The PDK used here is ASAP7 with modified .lib files: the timing, capacitance and power values were changed, while the .lef, .gds and wire RC files are unchanged. All results below are for the modified .lib, and differ from what the original PDK gives.

==> src/rtl/ro_sweep_sequencer.sv <==
// Ring-oscillator measurement sequencer: gates a window of wb_clk_i cycles and counts muxed ro_y_i rising edges, one ring or a sweep.
// Latency: result valid 2+SETTLE_CYCLES+max(gate,1) cycles after the accept edge. Backpressure: REPORT holds results until res_ready_i.
// Optional abort_i port enabled by defining RO_SWEEP_ABORT_EN.
module ro_sweep_sequencer #(
    parameter int NUM_RO        = 16,
    parameter int CNT_W         = 20,
    parameter int GATE_W        = 16,
    parameter int SETTLE_CYCLES = 16
) (
    input  logic              wb_clk_i,
    input  logic              wb_rst_ni,
    input  logic              cmd_valid_i,
    output logic              cmd_ready_o,
    input  logic              cmd_sweep_i,
    input  logic [3:0]        cmd_ro_i,
    input  logic [4:0]        cmd_cfg_i,
    input  logic [GATE_W-1:0] cmd_gate_i,
    input  logic              ro_y_i,
    output logic              ro_start_o,
    output logic [4:0]        ro_cfg_o,
    output logic [3:0]        mux_sel_o,
    output logic              res_valid_o,
    input  logic              res_ready_i,
    output logic [3:0]        res_ro_o,
    output logic [CNT_W-1:0]  res_count_o,
    output logic              res_sat_o,
`ifdef RO_SWEEP_ABORT_EN
    input  logic              abort_i,
`endif
    output logic              busy_o
);

    localparam int TW = (GATE_W > $clog2(SETTLE_CYCLES) + 1) ? GATE_W : $clog2(SETTLE_CYCLES) + 1;
    localparam logic [3:0] LAST_RO = 4'(NUM_RO - 1);

    typedef enum logic [2:0] {IDLE, SETUP, SETTLE, MEASURE, LATCH, REPORT} state_t;

    state_t             state_q, state_d;
    logic               sweep_q, sweep_d;
    logic [3:0]         ro_q, ro_d;
    logic [4:0]         cfg_q, cfg_d;
    logic [GATE_W-1:0]  gate_q, gate_d;
    logic [TW-1:0]      tmr_q, tmr_d;
    logic [CNT_W-1:0]   cnt_q, cnt_d;
    logic               start_q, start_d;
    logic               vld_q, vld_d;
    logic [CNT_W-1:0]   rcnt_q, rcnt_d;
    logic               sat_q, sat_d;
    logic               sync1_q, sync2_q, prev_q;
    logic               edge_w;
    logic               abort_w;
    logic [TW-1:0]      gate_m1;

`ifdef RO_SWEEP_ABORT_EN
    assign abort_w = abort_i;
`else
    assign abort_w = 1'b0;
`endif

    // Edge detector runs in every state so nothing is lost at the window edges.
    assign edge_w  = sync2_q & ~prev_q;
    assign gate_m1 = (gate_q == '0) ? '0 : (TW'(gate_q) - TW'(1));

    always_comb begin
        state_d = state_q;
        sweep_d = sweep_q;
        ro_d    = ro_q;
        cfg_d   = cfg_q;
        gate_d  = gate_q;
        tmr_d   = tmr_q;
        cnt_d   = cnt_q;
        start_d = start_q;
        vld_d   = vld_q;
        rcnt_d  = rcnt_q;
        sat_d   = sat_q;
        case (state_q)
            IDLE: begin
                if (cmd_valid_i) begin
                    sweep_d = cmd_sweep_i;
                    ro_d    = cmd_sweep_i ? 4'd0 : cmd_ro_i;
                    cfg_d   = cmd_cfg_i;
                    gate_d  = cmd_gate_i;
                    rcnt_d  = '0;
                    sat_d   = 1'b0;
                    start_d = 1'b0;
                    state_d = SETUP;
                end
            end
            SETUP: begin
                cnt_d   = '0;
                start_d = 1'b1;
                tmr_d   = TW'(SETTLE_CYCLES - 1);
                state_d = SETTLE;
            end
            SETTLE: begin
                if (tmr_q == '0) begin
                    tmr_d   = gate_m1;
                    state_d = MEASURE;
                end else begin
                    tmr_d = tmr_q - TW'(1);
                end
            end
            MEASURE: begin
                if (edge_w && (cnt_q != '1)) begin
                    cnt_d = cnt_q + CNT_W'(1);
                end
                if (tmr_q == '0) begin
                    state_d = LATCH;
                end else begin
                    tmr_d = tmr_q - TW'(1);
                end
            end
            LATCH: begin
                rcnt_d  = cnt_q;
                sat_d   = &cnt_q;
                vld_d   = 1'b1;
                state_d = REPORT;
            end
            REPORT: begin
                if (res_ready_i) begin
                    vld_d   = 1'b0;
                    start_d = 1'b0;
                    if (sweep_q && (ro_q != LAST_RO)) begin
                        ro_d    = ro_q + 4'd1;
                        rcnt_d  = '0;
                        sat_d   = 1'b0;
                        state_d = SETUP;
                    end else begin
                        state_d = IDLE;
                    end
                end
            end
            default: state_d = IDLE;
        endcase
        if (abort_w && (state_q != IDLE)) begin
            state_d = IDLE;
            start_d = 1'b0;
            vld_d   = 1'b0;
        end
    end

    always_ff @(posedge wb_clk_i or negedge wb_rst_ni) begin
        if (!wb_rst_ni) begin
            state_q <= IDLE;
            sweep_q <= 1'b0;
            ro_q    <= '0;
            cfg_q   <= '0;
            gate_q  <= '0;
            tmr_q   <= '0;
            cnt_q   <= '0;
            start_q <= 1'b0;
            vld_q   <= 1'b0;
            rcnt_q  <= '0;
            sat_q   <= 1'b0;
            sync1_q <= 1'b0;
            sync2_q <= 1'b0;
            prev_q  <= 1'b0;
        end else begin
            state_q <= state_d;
            sweep_q <= sweep_d;
            ro_q    <= ro_d;
            cfg_q   <= cfg_d;
            gate_q  <= gate_d;
            tmr_q   <= tmr_d;
            cnt_q   <= cnt_d;
            start_q <= start_d;
            vld_q   <= vld_d;
            rcnt_q  <= rcnt_d;
            sat_q   <= sat_d;
            sync1_q <= ro_y_i;
            sync2_q <= sync1_q;
            prev_q  <= sync2_q;
        end
    end

    assign cmd_ready_o = (state_q == IDLE);
    assign busy_o      = (state_q != IDLE);
    assign ro_start_o  = start_q;
    assign ro_cfg_o    = cfg_q;
    assign mux_sel_o   = ro_q;
    assign res_ro_o    = ro_q;
    assign res_valid_o = vld_q;
    assign res_count_o = rcnt_q;
    assign res_sat_o   = sat_q;

endmodule
==> config.mk <==
export PLATFORM = asap7
export DESIGN_NAME = ro_sweep_sequencer
export DESIGN_NICKNAME = d
export VERILOG_FILES = /design/src/rtl/ro_sweep_sequencer.sv
export SDC_FILE = /design/constraint.sdc
export NUM_CORES = 1
export LEC_CHECK = 0
export ABC_CLOCK_PERIOD_IN_PS = 335
export BC_NLDM_LIB_FILES = /design/modified/asap7sc7p5t_AO_RVT_FF_nldm_211120.lib /design/modified/asap7sc7p5t_INVBUF_RVT_FF_nldm_220122.lib /design/modified/asap7sc7p5t_OA_RVT_FF_nldm_211120.lib /design/modified/asap7sc7p5t_SIMPLE_RVT_FF_nldm_211120.lib /design/modified/asap7sc7p5t_SEQ_RVT_FF_nldm_220123.lib
export BUFFER_PORTS_ARGS = -buffer_cell BUFx2_ASAP7_75t_R
export CELL_PAD_IN_SITES_DETAIL_PLACEMENT = 0
export CELL_PAD_IN_SITES_GLOBAL_PLACEMENT = 1
export CORE_ASPECT_RATIO = 1.5
export CORE_UTILIZATION = 48
export CORNER = BC
export DETAILED_ROUTE_END_ITERATION = 7
export GPL_TIMING_DRIVEN = 0
export PLACE_DENSITY_LB_ADDON = 0.1
export REMOVE_ABC_BUFFERS = 1
export SLEW_MARGIN = 40
export SYNTH_ARGS = -nofsm -noshare
export SYNTH_HDL_FRONTEND = slang
export SYNTH_SLANG_ARGS = --single-unit
==> constraint.sdc <==
# times in ps, capacitances in fF
create_clock -name wb_clk_i -period 335 [get_ports wb_clk_i]
set_input_delay 50.25 -clock wb_clk_i [delete_from_list [all_inputs] [get_ports wb_clk_i]]
set_output_delay 50.25 -clock wb_clk_i [all_outputs]
set_load 0.5 [all_outputs]
==> asap7_excerpts/config.mk <==
# From asap7/config.mk (excerpt)
# The design's config.mk overrides what is set with ?=.
export DONT_USE_CELLS          = *x1p*_ASAP7* *xp*_ASAP7*
export DONT_USE_CELLS          += SDF* ICG*
export PLACE_DENSITY ?= 0.60
export MIN_ROUTING_LAYER       ?= M2
export MIN_CLK_ROUTING_LAYER   ?= M4
export MAX_ROUTING_LAYER       ?= M7
==> asap7_excerpts/tech.lef <==
# From asap7/lef/asap7_tech_1x_201209.lef (excerpt)
LAYER M1
  TYPE ROUTING ;
  DIRECTION VERTICAL ;
  PITCH 0.036 ;
  WIDTH 0.018 ;
END M1
LAYER M2
  TYPE ROUTING ;
  DIRECTION HORIZONTAL ;
  WIDTH 0.018 ;
  PITCH 0.045 0.036 ;
END M2
LAYER M3
  TYPE ROUTING ;
  DIRECTION VERTICAL ;
  PITCH 0.036 ;
  WIDTH 0.018 ;
END M3
LAYER M4
  TYPE ROUTING ;
  DIRECTION HORIZONTAL ;
  PITCH 0.048 ;
  WIDTH 0.024 ;
END M4
LAYER M5
  TYPE ROUTING ;
  DIRECTION VERTICAL ;
  PITCH 0.048 ;
  WIDTH 0.024 ;
END M5
LAYER M6
  TYPE ROUTING ;
  DIRECTION HORIZONTAL ;
  PITCH 0.064 ;
  WIDTH 0.032 ;
END M6
LAYER M7
  TYPE ROUTING ;
  DIRECTION VERTICAL ;
  PITCH 0.064 ;
  WIDTH 0.032 ;
  TYPE ROUTING ;
  DIRECTION VERTICAL ;
END M7
# From asap7/lef/asap7sc7p5t_28_R_1x_220121a.lef (excerpt)
SITE asap7sc7p5t
  CLASS CORE ;
  SIZE 0.054 BY 0.270 ;
END asap7sc7p5t
==> asap7_excerpts/setRC.tcl <==
# From asap7/setRC.tcl (excerpt)
# kohm/um and fF/um, for estimates until the routed wires are extracted.
set_layer_rc -layer M2 -resistance 4.62311E-02 -capacitance 1.84542E-01
set_layer_rc -layer M3 -resistance 3.63251E-02 -capacitance 1.53955E-01
set_layer_rc -layer M4 -resistance 2.03083E-02 -capacitance 1.89434E-01
set_layer_rc -layer M5 -resistance 1.93005E-02 -capacitance 1.71593E-01
set_layer_rc -layer M6 -resistance 1.18619E-02 -capacitance 1.76146E-01
set_layer_rc -layer M7 -resistance 1.25311E-02 -capacitance 1.47030E-01
set_wire_rc -signal -resistance 3.23151E-02 -capacitance 1.73323E-01
set_wire_rc -clock -resistance 5.13971E-02 -capacitance 1.44549E-01
==> asap7_excerpts/modified/cells.lib <==
/* modified .lib (not the original values) */
/* Excerpt of the modified library that the flow read. Cells: for some kinds of gate, the type with
   the most instances after synthesis of run 1. Some cells of the worst setup path after layout of
   run 1 are included. Some of that path's arcs have their delay table, with only the index points
   near the path's slews and loads. Of an arc's conditions, only those that set its delay on the
   path are kept. The other tables are samples, cut to their first index points. All files have the
   units and conditions of the first. Other cells, attributes and tables are omitted. */
/* /design/modified/asap7sc7p5t_AO_RVT_FF_nldm_211120.lib (modified) */
library (asap7sc7p5t_AO_RVT_FF_nldm_211120) {
  delay_model : table_lookup;
  capacitive_load_unit (1,ff);
  leakage_power_unit : "1pW";
  time_unit : "1ps";
  voltage_unit : "1V";
  nom_voltage : 0.77;
  lu_table_template (delay_template_7x7_x1) {
    variable_1 : input_net_transition;
    variable_2 : total_output_net_capacitance;
  }
  cell (AO21x1_ASAP7_75t_R) {
    area : 0.08748;
    leakage_power () {
      value : 142.706;
    }
    pin (Y) {
      direction : output;
      function : "(A1 * A2) + (B)";
    }
    pin (A1) {
      direction : input;
      capacitance : 0.818411;
    }
    pin (A2) {
      direction : input;
      capacitance : 0.837108;
    }
    pin (B) {
      direction : input;
      capacitance : 0.837491;
    }
  }
  cell (AOI21x1_ASAP7_75t_R) {
    area : 0.11664;
    pin (Y) {
      direction : output;
      function : "(!A1 * !B) + (!A2 * !B)";
      timing () {
        related_pin : "A2";
        timing_sense : negative_unate;
        timing_type : combinational;
        cell_rise (delay_template_7x7_x1) {
          index_1 ("10, 20");
          index_2 ("0.72, 1.44, 2.88");
          values ( \
            "10.355, 12.5821, 16.9457", \
            "12.4897, 15.0628, 19.7802" \
          );
        }
      }
    }
    pin (A1) {
      direction : input;
      capacitance : 1.63652;
    }
    pin (A2) {
      direction : input;
      capacitance : 1.4385;
    }
    pin (B) {
      direction : input;
      capacitance : 1.63894;
    }
  }
}
/* /design/modified/asap7sc7p5t_INVBUF_RVT_FF_nldm_220122.lib (modified) */
library (asap7sc7p5t_INVBUF_RVT_FF_nldm_211120) {
  lu_table_template (delay_template_7x7_x1) {
    variable_1 : input_net_transition;
    variable_2 : total_output_net_capacitance;
  }
  power_lut_template (power_template_7x7_x1) {
    variable_1 : input_transition_time;
    variable_2 : total_output_net_capacitance;
  }
  cell (BUFx2_ASAP7_75t_R) {
    area : 0.0729;
    leakage_power () {
      value : 93.0671;
    }
    pin (Y) {
      direction : output;
      function : "A";
      timing () {
        related_pin : "A";
        timing_sense : positive_unate;
        timing_type : combinational;
        cell_rise (delay_template_7x7_x1) {
          index_1 ("5, 10, 20");
          index_2 ("1.44, 2.88");
          values ( \
            "9.11143, 10.7535", \
            "10.2062, 11.8441", \
            "12.1465, 13.7741" \
          );
        }
      }
    }
    pin (A) {
      direction : input;
      capacitance : 0.588583;
    }
  }
  cell (INVx1_ASAP7_75t_R) {
    area : 0.04374;
    leakage_power () {
      value : 48.272;
    }
    pin (Y) {
      direction : output;
      function : "!A";
      timing () {
        related_pin : "A";
        timing_sense : negative_unate;
        timing_type : combinational;
        cell_fall (delay_template_7x7_x1) {
          index_1 ("40, 80, 160");
          index_2 ("5.76, 11.52");
          values ( \
            "25.0699, 37.6343", \
            "32.7767, 48.7922", \
            "42.1762, 63.8833" \
          );
        }
      }
      internal_power () {
        related_pin : "A";
        rise_power (power_template_7x7_x1) {
          index_1 ("5, 10");
          index_2 ("0.72, 1.44");
          values ( \
            "0.277883, 0.286194", \
            "0.267554, 0.272555" \
          );
        }
      }
    }
    pin (A) {
      direction : input;
      capacitance : 0.717902;
    }
  }
}
/* /design/modified/asap7sc7p5t_OA_RVT_FF_nldm_211120.lib (modified) */
library (asap7sc7p5t_OA_RVT_FF_nldm_211120) {
  lu_table_template (delay_template_7x7_x1) {
    variable_1 : input_net_transition;
    variable_2 : total_output_net_capacitance;
  }
  power_lut_template (power_template_7x7_x1) {
    variable_1 : input_transition_time;
    variable_2 : total_output_net_capacitance;
  }
  cell (OA211x2_ASAP7_75t_R) {
    area : 0.11664;
    pin (Y) {
      direction : output;
      function : "(A1 * B * C) + (A2 * B * C)";
      timing () {
        related_pin : "C";
        timing_sense : positive_unate;
        timing_type : combinational;
        when : "(A1 * A2 * B)";
        cell_fall (delay_template_7x7_x1) {
          index_1 ("40, 80");
          index_2 ("1.44, 2.88");
          values ( \
            "43.7315, 47.0071", \
            "57.2376, 60.7227" \
          );
        }
      }
    }
    pin (A1) {
      direction : input;
      capacitance : 0.579048;
    }
    pin (A2) {
      direction : input;
      capacitance : 0.610348;
    }
    pin (B) {
      direction : input;
      capacitance : 0.467608;
    }
    pin (C) {
      direction : input;
      capacitance : 0.478569;
    }
  }
  cell (OAI22x1_ASAP7_75t_R) {
    area : 0.1458;
    leakage_power () {
      value : 121.279;
    }
    pin (Y) {
      direction : output;
      function : "(!A1 * !A2) + (!B1 * !B2)";
      internal_power () {
        related_pin : "B2";
        when : "(!A1 * A2 * !B1)";
        rise_power (power_template_7x7_x1) {
          index_1 ("5, 10");
          index_2 ("0.72, 1.44");
          values ( \
            "0.519215, 0.520593", \
            "0.510318, 0.510743" \
          );
        }
      }
    }
    pin (A1) {
      direction : input;
      capacitance : 1.28147;
    }
    pin (A2) {
      direction : input;
      capacitance : 1.42865;
    }
    pin (B1) {
      direction : input;
      capacitance : 1.1817;
    }
    pin (B2) {
      direction : input;
      capacitance : 1.33671;
    }
  }
}
/* /design/modified/asap7sc7p5t_SIMPLE_RVT_FF_nldm_211120.lib (modified) */
library (asap7sc7p5t_SIMPLE_RVT_FF_nldm_250407) {
  lu_table_template (delay_template_7x7) {
    variable_1 : input_net_transition;
    variable_2 : total_output_net_capacitance;
  }
  cell (AND3x1_ASAP7_75t_R) {
    area : 0.08748;
    cell_leakage_power : 78.6684;
    leakage_power () {
      value : 78.6684;
    }
    pin (Y) {
      direction : output;
      function : "(A * B * C)";
      timing () {
        related_pin : "A";
        timing_sense : positive_unate;
        timing_type : combinational;
        cell_rise (delay_template_7x7) {
          index_1 ("5, 10, 20");
          index_2 ("0.72, 1.44");
          values ( \
            "12.8275, 14.9123", \
            "13.8502, 15.9234", \
            "15.8773, 17.9614" \
          );
        }
      }
    }
    pin (A) {
      direction : input;
      capacitance : 0.757854;
    }
    pin (B) {
      direction : input;
      capacitance : 0.710439;
    }
    pin (C) {
      direction : input;
      capacitance : 0.748684;
    }
  }
  cell (NAND2x1_ASAP7_75t_R) {
    area : 0.08748;
    cell_leakage_power : 72.2926;
    leakage_power () {
      value : 72.2926;
    }
    pin (Y) {
      direction : output;
      function : "(!A) + (!B)";
      timing () {
        related_pin : "B";
        timing_sense : negative_unate;
        timing_type : combinational;
        cell_rise (delay_template_7x7) {
          index_1 ("20, 40, 80");
          index_2 ("2.88, 5.76, 11.52, 23.04");
          values ( \
            "19.3366, 28.0206, 45.1354, 79.0785", \
            "25.5348, 35.7129, 52.9232, 86.9251", \
            "34.3663, 47.8392, 68.3971, 102.744" \
          );
        }
      }
    }
    pin (A) {
      direction : input;
      capacitance : 1.44583;
    }
    pin (B) {
      direction : input;
      capacitance : 1.44794;
    }
  }
  cell (NOR2x1_ASAP7_75t_R) {
    area : 0.08748;
    cell_leakage_power : 56.4237;
    leakage_power () {
      value : 56.4237;
    }
    pin (Y) {
      direction : output;
      function : "(!A * !B)";
      timing () {
        related_pin : "A";
        timing_sense : negative_unate;
        timing_type : combinational;
        cell_rise (delay_template_7x7) {
          index_1 ("5, 10, 20");
          index_2 ("0.72, 1.44");
          values ( \
            "5.14832, 6.5817", \
            "6.07307, 7.5522", \
            "7.26445, 9.02797" \
          );
        }
      }
    }
    pin (A) {
      direction : input;
      capacitance : 1.44896;
    }
    pin (B) {
      direction : input;
      capacitance : 1.46857;
    }
  }
  cell (OR3x1_ASAP7_75t_R) {
    area : 0.08748;
    cell_leakage_power : 79.3593;
    leakage_power () {
      value : 79.3593;
    }
    pin (Y) {
      direction : output;
      function : "(A) + (B) + (C)";
      timing () {
        related_pin : "A";
        timing_sense : positive_unate;
        timing_type : combinational;
        cell_rise (delay_template_7x7) {
          index_1 ("5, 10");
          index_2 ("0.72, 1.44");
          values ( \
            "10.8842, 13.152", \
            "12.4175, 14.6882" \
          );
        }
      }
    }
    pin (A) {
      direction : input;
      capacitance : 0.797508;
    }
    pin (B) {
      direction : input;
      capacitance : 0.748088;
    }
    pin (C) {
      direction : input;
      capacitance : 0.788447;
    }
  }
  cell (TIEHIx1_ASAP7_75t_R) {
    area : 0.04374;
    cell_leakage_power : 0.951331;
    leakage_power () {
      value : 0.951331;
    }
    pin (H) {
      direction : output;
      function : "1";
    }
  }
  cell (XNOR2x2_ASAP7_75t_R) {
    area : 0.16038;
    cell_leakage_power : 168.258;
    leakage_power () {
      value : 168.258;
    }
    pin (Y) {
      direction : output;
      function : "(A * B) + (!A * !B)";
      timing () {
        related_pin : "A";
        timing_sense : non_unate;
        timing_type : combinational;
        cell_rise (delay_template_7x7) {
          index_1 ("5, 10");
          index_2 ("1.44, 2.88, 5.76");
          values ( \
            "14.9294, 16.5619, 19.4929", \
            "15.7613, 17.3977, 20.3257" \
          );
        }
      }
    }
    pin (A) {
      direction : input;
      capacitance : 1.19046;
    }
    pin (B) {
      direction : input;
      capacitance : 1.11577;
    }
  }
}
/* /design/modified/asap7sc7p5t_SEQ_RVT_FF_nldm_220123.lib (modified) */
library (asap7sc7p5t_SEQ_RVT_FF_nldm_220123) {
  lu_table_template (delay_template_7x7) {
    variable_1 : input_net_transition;
    variable_2 : total_output_net_capacitance;
  }
  power_lut_template (passive_power_template_7x1) {
    variable_1 : input_transition_time;
  }
  cell (DFFASRHQNx1_ASAP7_75t_R) {
    area : 0.37908;
    leakage_power () {
      value : 224.992;
    }
    pin (QN) {
      direction : output;
      function : "IQN";
      timing () {
        related_pin : "CLK";
        timing_sense : non_unate;
        timing_type : rising_edge;
        cell_rise (delay_template_7x7) {
          index_1 ("10, 20, 40");
          index_2 ("5.76, 11.52, 23.04, 46.08");
          values ( \
            "55.7841, 71.7891, 101.585, 160.478", \
            "58.4135, 74.4125, 104.209, 163.114", \
            "62.2233, 78.2158, 108.031, 166.841" \
          );
        }
      }
    }
    pin (CLK) {
      direction : input;
      capacitance : 0.583656;
      internal_power () {
        when : "(!D * !RESETN * !SETN * !QN)";
        rise_power (passive_power_template_7x1) {
          index_1 ("5, 10");
          values ( \
            "0.38802, 0.382406" \
          );
        }
      }
    }
    pin (D) {
      direction : input;
      capacitance : 0.723178;
    }
    pin (RESETN) {
      direction : input;
      capacitance : 0.931374;
    }
    pin (SETN) {
      direction : input;
      capacitance : 1.35077;
    }
    ff (IQN,IQNN) {
      clear : "!SETN";
      clocked_on : "CLK";
      next_state : "!D";
      preset : "!RESETN";
    }
  }
}
(results with the modified .lib)
======== Use of the excerpt's cells after synthesis of run 1 ========
instances and area
  cell              number  area of all instances (sq um)
  DFFASRHQNx1       91      34.496
  INVx1             79      3.455
  BUFx2             40      2.916
  AND3x1            37      3.237
  AO21x1            34      2.974
  NOR2x1            31      2.712
  OAI22x1           24      3.499
  OR3x1             17      1.487
  OA211x2           14      1.633
  NAND2x1           13      1.137
  XNOR2x2           10      1.604
  AOI21x1           7       0.816
  TIEHIx1           1       0.044
  other types (23)  144     17.000
  all cells         542     77.012

======== Cell delays on the worst setup path of the routed design of run 1 ========
Loads are pin plus wire capacitance. Wire resistance can move a delay away from a plain table lookup.
launch
  path kind ............................... register to register
  launch clock arrival .................... 34.5 ps
arc by arc
  cell         arc      edges       wire delay to the input (ps)  input slew (ps)  load capacitance (fF)  arc delay (ps)
  DFFASRHQNx1  CLK->QN  rise->rise  0.0                           16.5             13.74                  78.0
  INVx1        A->Y     rise->fall  3.1                           91.0             7.07                   37.6
  NAND2x1      B->Y     fall->rise  1.0                           51.4             8.10                   46.0
  OA21x2       A1->Y    rise->rise  0.7                           78.8             7.48                   43.3
  INVx2        A->Y     rise->fall  0.5                           31.7             23.60                  32.5
  OA211x2      C->Y     fall->fall  0.7                           63.4             1.52                   51.8
  AOI21x1      A2->Y    fall->rise  0.1                           13.9             0.81                   11.5
at the end point
  data arrival time ....................... 341.1 ps
  required time ........................... 356.1 ps
  setup slack ............................. 15.1 ps

(results with the modified .lib)
==> results of run 1 <==
==> where the power goes <==
group / total, uW / switching (uW) / leakage, uW / internal, uW
sequential: 877 / 208 / 0.0121 / 669
clock: 324 / 178 / 0.00161 / 146
combinational: 983 / 381 / 0.0376 / 603
total: 2180 / 767 / 0.0513 / 1420
==> synthesized netlist by cell type (all sizes together) (7+ instances only) <==
| master | n |
|---|---|
| AO221 | 18 |
| AO22 | 13 |
| NOR2 | 31 |
| OAI21 | 14 |
| AO21 | 34 |
| OA211 | 14 |
| AND2 | 22 |
| AND5 | 7 |
| OAI22 | 24 |
| OR3 | 17 |
| NAND2 | 14 |
| XNOR2 | 10 |
| OR2 | 11 |
| OR4 | 7 |
| INV | 79 |
| OA21 | 11 |
| AND4 | 12 |
| AOI21 | 7 |
| BUF | 41 |
| AO32 | 10 |
| DFFASRHQN | 91 |
| AND3 | 37 |
==> cell usage in the layout, fill, tap and decap left out, types with 2 or more instances in the layout <==
master,n
AO21x1_ASAP7_75t_R,34
TIEHIx1_ASAP7_75t_R,91
INVx1_ASAP7_75t_R,78
OR4x1_ASAP7_75t_R,7
OR3x1_ASAP7_75t_R,16
AO22x1_ASAP7_75t_R,13
BUFx16f_ASAP7_75t_R,2
OR2x2_ASAP7_75t_R,11
XNOR2x2_ASAP7_75t_R,10
AND3x1_ASAP7_75t_R,37
OA211x2_ASAP7_75t_R,14
OAI22x1_ASAP7_75t_R,24
BUFx4_ASAP7_75t_R,9
AO221x1_ASAP7_75t_R,11
AO32x1_ASAP7_75t_R,10
OR5x1_ASAP7_75t_R,2
INVx4_ASAP7_75t_R,3
BUFx3_ASAP7_75t_R,4
XOR2x2_ASAP7_75t_R,3
BUFx2_ASAP7_75t_R,67
AOI211x1_ASAP7_75t_R,2
DFFASRHQNx1_ASAP7_75t_R,91
AO221x2_ASAP7_75t_R,7
AND2x2_ASAP7_75t_R,22
NOR2x1_ASAP7_75t_R,31
AND5x1_ASAP7_75t_R,7
OAI21x1_ASAP7_75t_R,14
NOR3x1_ASAP7_75t_R,2
AND4x1_ASAP7_75t_R,12
AOI21x1_ASAP7_75t_R,7
OR5x2_ASAP7_75t_R,2
NAND3x1_ASAP7_75t_R,2
NAND2x1_ASAP7_75t_R,13
OA21x2_ASAP7_75t_R,11
==> metal layers <==
layer	vias up	share of wire [%]	routed length [um]
M1	2078	-	-
M2	3032	33	481
M3	227	57	832
M4	52	6.0	87
M5	0	3.6	52
M6	0	0	0
M7	-	0	0
==> sequential cells by signal, indices dropped and copies added (netlist names) <==
name,cells
cnt_q,20
res_count_o,20
gate_q,16
tmr_q,16
ro_cfg_o,5
mux_sel_o,4
state_q,3
prev_q,1
res_sat_o,1
res_valid_o,1
ro_start_o,1
sweep_q,1
sync1_q,1
sync2_q,1
==> path summary, 6_finish.rpt <==
path / to / cells past startpoint / from
setup reg to reg: tmr_q[1] / 6 / state_q[1]
hold reg to reg: sync2_q / 1 / sync1_q
min in group wb_clk_i: sync1_q / 1 / ro_y_i
max in group asynchronous: cnt_q[2] / 2 / wb_rst_ni
hold / removal: res_count_o[14] / 1 / wb_rst_ni
setup / recovery: tmr_q[1] / 6 / state_q[1]
==> stage by stage <==
stage                     setup TNS [ps]  total power, uW  std cells  setup WS (ps)  hold WS [ps]
after floorplan                        0             1650        591           13.9          29.9
after global placement             -19.4             1860        773          -19.4          30.8
after detailed placement           -19.6             1870        775          -19.6          31.1
after CTS                              0             2190        791           1.85          7.15
after global routing                   0             2250        794           4.96          6.44
final                                  0             2180        794           15.1          7.36
==> kinds of logic (layout without fill, tap and decap cells) <==
logic type | count (synthesis) | after routing | synth area share [%]
buffers and inverters | 120 | 168 | 8.46
XOR/XNOR | 13 | 13 | 2.71
AO/OA/AOI/OAI | 151 | 151 | 23.9
other | 1 | 91 | 0.0568
AND/OR/NAND/NOR | 166 | 166 | 20.1
flip-flops | 91 | 91 | 44.8
==> area by class of cell <==
cell class / instances / area share [%]
Clock buffer: 9 / 1.03
Clock inverter: 7 / 1.48
Inverter: 79 / 3.88
Multi-Input combinational cell: 330 / 40.3
Sequential cell: 91 / 38.6
Tap cell: 114 / 3.72
Tie cell: 91 / 4.45
Timing Repair Buffer: 73 / 6.58
==> what timing repair did <==
action,4_1_cts,5_1_grt
resized for setup,1,0
setup buffers,0,3
endpoints found under the setup margin,1,17
pin swaps,0,1
==> impl_metrics.py, run 1 <==
metrics = {
    "floorplan": {
        "coreArea_um2": 159,
        "initial_utilization_pct": 48.5,
        "top_level_ports": 69,
        "die_width_um": 12.3,
        "die_area_um2": 216,
        "chipHeight_um": 17.5,
        "num_rows": 57,
    },
    "yosys": {
        "synth.top_cell.area_share_pct": 44.8,
        "largest_area_contributor_in_the_synthesized_netlist": "DFFASRHQNx1_ASAP7_75t_R",
        "postSynthRegisterBits": 91,
        "seq_area_frac_synth_pct": 44.8,
        "asyncSetResetFlopFracSynth_pct": 100,
        "synth.area.top_cells": "DFFASRHQNx1_ASAP7_75t_R (45%), OAI22x1_ASAP7_75t_R (4.5%), INVx1_ASAP7_75t_R (4.5%)",
        "synthCells": 542,
        "synth_cell_types": 36,
        "syn_avg_cell_area_um2": 0.142,
        "synth_warnings": 1,
        "synth_area_um2": 77.0,
        "ys_dominant_reg_cell": "DFFASRHQNx1_ASAP7_75t_R",
    },
    "detailed_routing": {
        "post-route-drc-count": 0,
        "postRouteWirelength_um": 1450,
        "post_drt_via_cell_ratio": 6.79,
        "drt-wirelength-per-cell_um": 1.83,
        "dr.first_iter.drc_count": 122,
        "num_vias": 5389,
        "ant_nets": 0,
        "drt_pass1_iterations": 3,
    },
    "grt": {
        "maximum_number_of_pins_on_one_net_before_global_route_repair": 44,
        "grt_pass1_wl_um": 2420,
        "top_usage_layer": "M3",
        "first_global_vias": 5175,
        "remaining_overflow_grt": 0,
        "total_track_usage_pct": 8.48,
        "grt.m3_usage_pct": 19.9,
        "groute.layer.m2.usage_pct": 16.6,
        "grt_util_m4_pct": 1.97,
    },
    "timing": {
        "finalCritPeriodShare_pct": 95.5,
        "rsz0062_at_grt": "false",
        "setup-violations-final": 0,
        "finalMaxSlewViolations": 0,
        "timing.final.hold_violations": 0,
        "final_period_minus_worst_setup_slack_ps": 320,
        "slew_headroom_pct": 48.6,
        "skew_ps": 4.69,
        "max_freq_mhz": 3130,
        "tightest_slew_ps": 165,
    },
    "critical_path": {
        "worst-r2r-setup-slack_ps": 15,
        "crit_fanout": 20,
        "cp-start-kind": "flip-flop",
        "crit_path_max_incr_delay_ps": 78,
        "crit_family": "compound AO/OA/AOI/OAI gates",
        "ordered_list_of_cells_on_the_worst_path": "INVx1 -> NAND2x1 -> OA21x2 -> INVx2 -> OA211x2 -> AOI21x1",
        "cp_data_arrival_time_ps": 341,
        "required_ps": 356,
        "critical_path_buffer_and_inverter_count": 2,
        "critPathCaptureType": "flip-flop",
        "timing.setup.critical_path_class": "flip-flop to flip-flop",
        "max_stage_delay_cell_worst_path": "DFFASRHQNx1_ASAP7_75t_R",
    },
    "layout": {
        "finish.utilization_pct": 56.3,
        "insertedDiodeCount": 0,
        "num-fill-cells": 857,
        "area_delta_synth_final_pct": 16.0,
        "drive_above_1_share_pct": 25.9,
        "final-seq-area_um2": 34.5,
        "multiInputGateArea_um2": 36.0,
        "number_of_nets_in_the_layout": 706,
        "stdcell_area_um2": 89.4,
    },
    "run_status": {
        "status": "finished, final reports clean",
    },
    "clock_network": {
        "post_cts_hold_buffer_count": 0,
        "cts_max_level": 3,
        "cts_buffer_depth": 2,
        "cts_root_buffer": "BUFx4_ASAP7_75t_R",
        "numCtsBuffers": 9,
        "clk-insertion-delay-late_ps": 37,
        "path_clk_slew_ps": 18,
        "cts_sinks": 91,
        "clock_tree_from_tritoncts": "done",
    },
    "placed_design": {
        "placement.io_buffers": 68,
        "postPlaceCellArea_um2": 86.8,
        "dp.final_hpwl_um": 1070,
        "gp_congestion": 0.509,
    },
    "hold_path": {
        "hold_path_class": "primary input to async pin",
    },
    "power": {
        "powerDensity_nw_per_um2": 24400,
        "ir_drop_v": 0.00611,
        "static-leakage-power_uw": 0.0513,
    },
    "run": {
        "timing.max_cap.violations": 0,
    },
}
No activity file was read; power rests on OpenSTA's default activity.
==> run 2, diff against run 1 <==
- GPL_TIMING_DRIVEN: 0 -> unset
- RECOVER_POWER: unset -> 25
(results with the modified .lib)
==> run 2 against run 1 <==
- first-iteration DRC count is 68% higher
- register-to-register slack better by 25 ps
- utilization is 0.092 points lower
- fmax is 8.4% higher
- final cell count is 1.4% higher
- worst hold slack better by 2.7 ps
- sequential cell count stayed put
- critical path depth is 1 lower
- routed wire length is 2.2% higher
- non-clock buffer count is 12 higher
- clock power is 7.7% lower
- sequential share of layout area is 0.063 points higher
- critical endpoint is now cnt_q[16]
==> impl_metrics.py, run 2 (synthesis gave the netlist of run 1 again) <==
metrics = {
    "run_status": {
        "status": "finished, final reports clean",
    },
    "clock_network": {
        "postCtsResizedCells": 0,
        "path_clk_slew_ps": 17,
        "cts_buffer_depth": 2,
        "cts_post_setup_buffers_inserted": 0,
        "cts_sinks": 91,
        "clk-insertion-delay-late_ps": 35,
        "numCtsBuffers": 9,
        "clock_tree_from_tritoncts": "done",
        "cts_max_level": 3,
        "cts_root_buffer": "BUFx4_ASAP7_75t_R",
        "post_cts_hold_buffer_count": 0,
    },
    "critical_path": {
        "crit_path_max_incr_delay_ps": 54,
        "crit_path_frequent_cell": "OR5x2_ASAP7_75t_R",
        "required_ps": 356,
        "max_stage_delay_cell_worst_path": "DFFASRHQNx1_ASAP7_75t_R",
        "crit_fanout": 19,
        "cp_data_arrival_time_ps": 316,
        "critPathCaptureType": "flip-flop",
        "timing.setup.critical_path_class": "flip-flop to flip-flop",
        "cp-start-kind": "flip-flop",
        "ordered_list_of_cells_on_the_worst_path": "OR5x1 -> OR5x2 -> OR5x2 -> NAND2x2 -> AO221x2",
    },
    "grt": {
        "first_global_vias": 5333,
        "remaining_overflow_grt": 0,
        "maximum_number_of_pins_on_one_net_before_global_route_repair": 59,
        "total_track_usage_pct": 8.53,
        "grt_pass1_wl_um": 2420,
    },
    "floorplan": {
        "die_area_um2": 216,
        "chipHeight_um": 17.5,
        "coreArea_um2": 159,
        "die_width_um": 12.3,
        "top_level_ports": 69,
        "initial_utilization_pct": 48.5,
        "num_rows": 57,
    },
    "layout": {
        "drive_above_1_share_pct": 26.8,
        "most_frequent_cells_in_the_layout": "DFFASRHQNx1_ASAP7_75t_R (91), TIEHIx1_ASAP7_75t_R (91), INVx1_ASAP7_75t_R (79), BUFx2_ASAP7_75t_R (68), AND3x1_ASAP7_75t_R (37)",
        "insertedDiodeCount": 0,
        "finish.utilization_pct": 56.2,
        "area_delta_synth_final_pct": 15.8,
        "num-fill-cells": 851,
        "number_of_nets_in_the_layout": 718,
    },
    "detailed_routing": {
        "post-route-drc-count": 0,
        "drt-wirelength-per-cell_um": 1.85,
        "ant_nets": 0,
        "dr.first_iter.drc_count": 205,
        "drt_pass1_iterations": 3,
        "num_vias": 5445,
        "postRouteWirelength_um": 1490,
        "post_drt_via_cell_ratio": 6.76,
    },
    "power": {
        "ir_drop_v": 0.00693,
        "static-leakage-power_uw": 0.0518,
        "powerDensity_nw_per_um2": 24500,
        "totalPowerFinal_uw": 2190,
    },
    "timing": {
        "slew_headroom_pct": 35.8,
        "finalMaxSlewViolations": 0,
        "final_period_minus_worst_setup_slack_ps": 295,
        "max_freq_mhz": 3390,
        "totalNegativeSetupSlack_ps": 0,
        "skew_ps": 3.31,
        "finalCritPeriodShare_pct": 88.1,
        "rsz0062_at_grt": "false",
        "tightest_slew_ps": 205,
        "timing.final.hold_violations": 0,
        "setup-violations-final": 0,
    },
    "run": {
        "timing.max_cap.violations": 0,
    },
    "placed_design": {
        "placement.io_buffers": 68,
        "gp_congestion": 0.522,
        "dp.final_hpwl_um": 1100,
    },
    "hold_path": {
        "hold_path_class": "primary input to flip-flop",
    },
}
run 2: changes by cell type in the layout (fill, tap and decap cells not counted), sizes merged:
cell     delta
INV         +2
BUF        +12
CKINVDC     -3
run 2: area by class of cell:
class / instances / area [um2] / share of cell area (%)
clock buffer: 9 / 0.919 / 1.03
clock inverter: 6 / 0.525 / 0.588
inverter: 79 / 3.46 / 3.87
multi-input combinational: 330 / 36.0 / 40.3
sequential: 91 / 34.5 / 38.7
tap: 114 / 3.32 / 3.73
tie: 91 / 3.98 / 4.46
timing repair buffer: 85 / 6.56 / 7.35
run 2: critical path, delay by kind of cell, from the launching register on:
| kind | cells | cell delay, ps |
|---|---|---|
| compound gates | 1 | 39 |
| simple gates | 4 | 184 |
| flops | 1 | 54 |
run 2: worst paths after layout:
kind / to / slack [ps] / depth (start not counted) / from
worst max-delay path: cnt_q[16] / 40 / 5 / cnt_q[4]
worst min-delay path: sync1_q / 10 / 1 / ro_y_i
worst max register to register: cnt_q[16] / 40 / 5 / cnt_q[4]
worst min register to register: sync2_q / 29 / 1 / sync1_q
max in group asynchronous: cnt_q[1] / 244 / 2 / wb_rst_ni
min in group asynchronous: res_count_o[14] / 28 / 1 / wb_rst_ni
run 2: routing by layer:
| layer | vias to the layer above | wire length (um) | track usage, % |
|---|---|---|---|
| M1 | 2101 | - | - |
| M2 | 3048 | 490 | 16.4 |
| M3 | 248 | 854 | 20.4 |
| M4 | 48 | 96 | 1.88 |
| M5 | 0 | 45 | 2.38 |
| M6 | 0 | 0 | 0 |
| M7 | - | 0 | 0 |
run 2: through the flow:
| stage | hold WS [ps] | area (um2) | cells | worst slack [ps] |
|---|---|---|---|---|
| after floorplan | 29.9 | 77.9 | 591 | 13.9 |
| after global placement | 30.4 | 87.8 | 790 | 49.2 |
| after detailed placement | 30.9 | 87.8 | 790 | 45.7 |
| after CTS | 8.94 | 89.2 | 805 | 42.1 |
| after global routing | 8.46 | 89.2 | 805 | 33.7 |
| final | 10.0 | 89.2 | 805 | 40.0 |
run 2: power by group:
part	switching [uW]	total, uW	internal, uW
Sequential	196	866	671
Clock	163	299	135
Combinational	398	1020	625
==> run 3, diff against run 2 <==
- ABC_AREA: unset -> 0
- ABC_CLOCK_PERIOD_IN_PS: 335 -> 300
- clock period: 335 -> 300 ps (I/O delays scaled with it)
(results with the modified .lib)
==> run 3 against run 2 <==
- utilization rose by 0.073 points
- routed wire length rose by 1.4%
- sequential cell count is the same
- critical path type unchanged
- largest cell class unchanged
==> impl_metrics.py, run 3 (synthesis gave the netlist of run 1 again) <==
metrics = {
    "run_status": {
        "status": "finished, final reports clean",
    },
    "floorplan": {
        "top_level_ports": 69,
        "coreArea_um2": 159,
        "die_area_um2": 216,
        "initial_utilization_pct": 48.5,
        "chipHeight_um": 17.5,
        "die_width_um": 12.3,
        "num_rows": 57,
    },
    "timing": {
        "rsz0062_at_grt": "false",
        "totalNegativeSetupSlack_ps": 0,
        "finalCritPeriodShare_pct": 97.8,
        "final_period_minus_worst_setup_slack_ps": 293,
        "setup-violations-final": 0,
        "slew_headroom_pct": 55.7,
        "finalMaxSlewViolations": 0,
        "tightest_slew_ps": 142,
        "max_freq_mhz": 3410,
        "post-route-worst-setup-slack_ps": 6.71,
        "skew_ps": 5.12,
        "timing.final.hold_violations": 0,
    },
    "layout": {
        "drive_above_1_share_pct": 27.0,
        "finalNonFillerCells": 807,
        "area_delta_synth_final_pct": 16.0,
        "insertedDiodeCount": 0,
        "number_of_nets_in_the_layout": 719,
        "finish.utilization_pct": 56.3,
        "most_frequent_cells_in_the_layout": "DFFASRHQNx1_ASAP7_75t_R (91), TIEHIx1_ASAP7_75t_R (91), INVx1_ASAP7_75t_R (79), BUFx2_ASAP7_75t_R (69), AND3x1_ASAP7_75t_R (37)",
    },
    "clock_network": {
        "cts_root_buffer": "BUFx4_ASAP7_75t_R",
        "cts_buffer_depth": 2,
        "cts_max_level": 3,
        "post_cts_hold_buffer_count": 0,
        "cts_sinks": 91,
        "numCtsBuffers": 9,
        "postCtsResizedCells": 0,
        "clock_tree_from_tritoncts": "done",
        "cts_post_setup_buffers_inserted": 0,
        "clk-insertion-delay-late_ps": 37,
        "path_clk_slew_ps": 18,
    },
    "placed_design": {
        "dp.final_hpwl_um": 1130,
        "placement.io_buffers": 68,
        "gp_congestion": 0.514,
        "dp_cells": 791,
        "preCtsSetupSlack_ps": 14.0,
    },
    "power": {
        "static-leakage-power_uw": 0.0518,
        "powerDensity_nw_per_um2": 27500,
        "ir_drop_v": 0.00674,
    },
    "critical_path": {
        "timing.setup.critical_path_class": "flip-flop to flip-flop",
        "required_ps": 321,
        "cp_data_arrival_time_ps": 315,
        "critPathCaptureType": "flip-flop",
        "crit_fanout": 19,
        "cp-start-kind": "flip-flop",
    },
    "grt": {
        "total_track_usage_pct": 8.68,
        "grt_pass1_wl_um": 2470,
        "maximum_number_of_pins_on_one_net_before_global_route_repair": 47,
        "remaining_overflow_grt": 0,
        "first_global_vias": 5298,
    },
    "detailed_routing": {
        "postRouteWirelength_um": 1510,
        "m4_length_um": 77,
        "post_drt_via_cell_ratio": 6.74,
        "dr.first_iter.drc_count": 151,
        "post-route-drc-count": 0,
        "drt-wirelength-per-cell_um": 1.87,
        "detailroute.wirelength.m3_um": 869,
        "wirelength_m2_um": 512,
        "ant_nets": 0,
        "num_vias": 5442,
        "drt_pass1_iterations": 4,
    },
    "run": {
        "timing.max_cap.violations": 0,
    },
    "hold_path": {
        "hold_path_class": "primary input to flip-flop",
    },
}
run 3: per-stage QoR:
step	power, uW	area, um2	hold slack (ps)
final	2460	89.3	3.63
after global routing	2540	89.3	2.30
after CTS	2470	89.4	3.30
after detailed placement	2130	87.9	31.2
after global placement	2120	87.9	30.9
after floorplan	1850	77.9	28.6
run 3: power by group:
part	total (uW)	internal [uW]	switching (uW)
Sequential	965	748	217
Combinational	1150	702	446
Clock	348	164	184
run 3: path summary, 6_finish.rpt:
check,cells past startpoint,start,end,slack (ps)
worst max-delay path,5,cnt_q[7],cnt_q[16],7
worst min-delay path,1,ro_y_i,sync1_q,4
worst max register to register,5,cnt_q[7],cnt_q[16],7
worst min register to register,1,sync1_q,sync2_q,32
max in group asynchronous,2,wb_rst_ni,gate_q[15],194
min in group asynchronous,1,wb_rst_ni,res_count_o[13],22
run 3: cell type report:
cell class	instances	area, um2
Fill cell	890	69.4
Tie cell	91	3.98
Multi-Input combinational cell	330	36.0
Clock buffer	10	1.04
Sequential cell	91	34.5
Tap cell	114	3.32
Timing Repair Buffer	86	6.58
Inverter	79	3.46
Clock inverter	6	0.510
run 3: layer usage:
layer	vias up	share of wire [%]	track usage [%]
M1	2104	-	-
M2	3051	34	17.0
M3	236	58	20.6
M4	51	5.1	1.71
M5	0	3.1	2.46
M6	0	0	0
M7	-	0	0
run 3: worst max-delay path, stage by stage, from the launching register on:
cell	delay [ps]
DFFASRHQNx1_ASAP7_75t_R	52
OR5x1_ASAP7_75t_R	52
OR5x2_ASAP7_75t_R	47
OR5x2_ASAP7_75t_R	48
NAND2x2_ASAP7_75t_R	38
AO221x2_ASAP7_75t_R	39
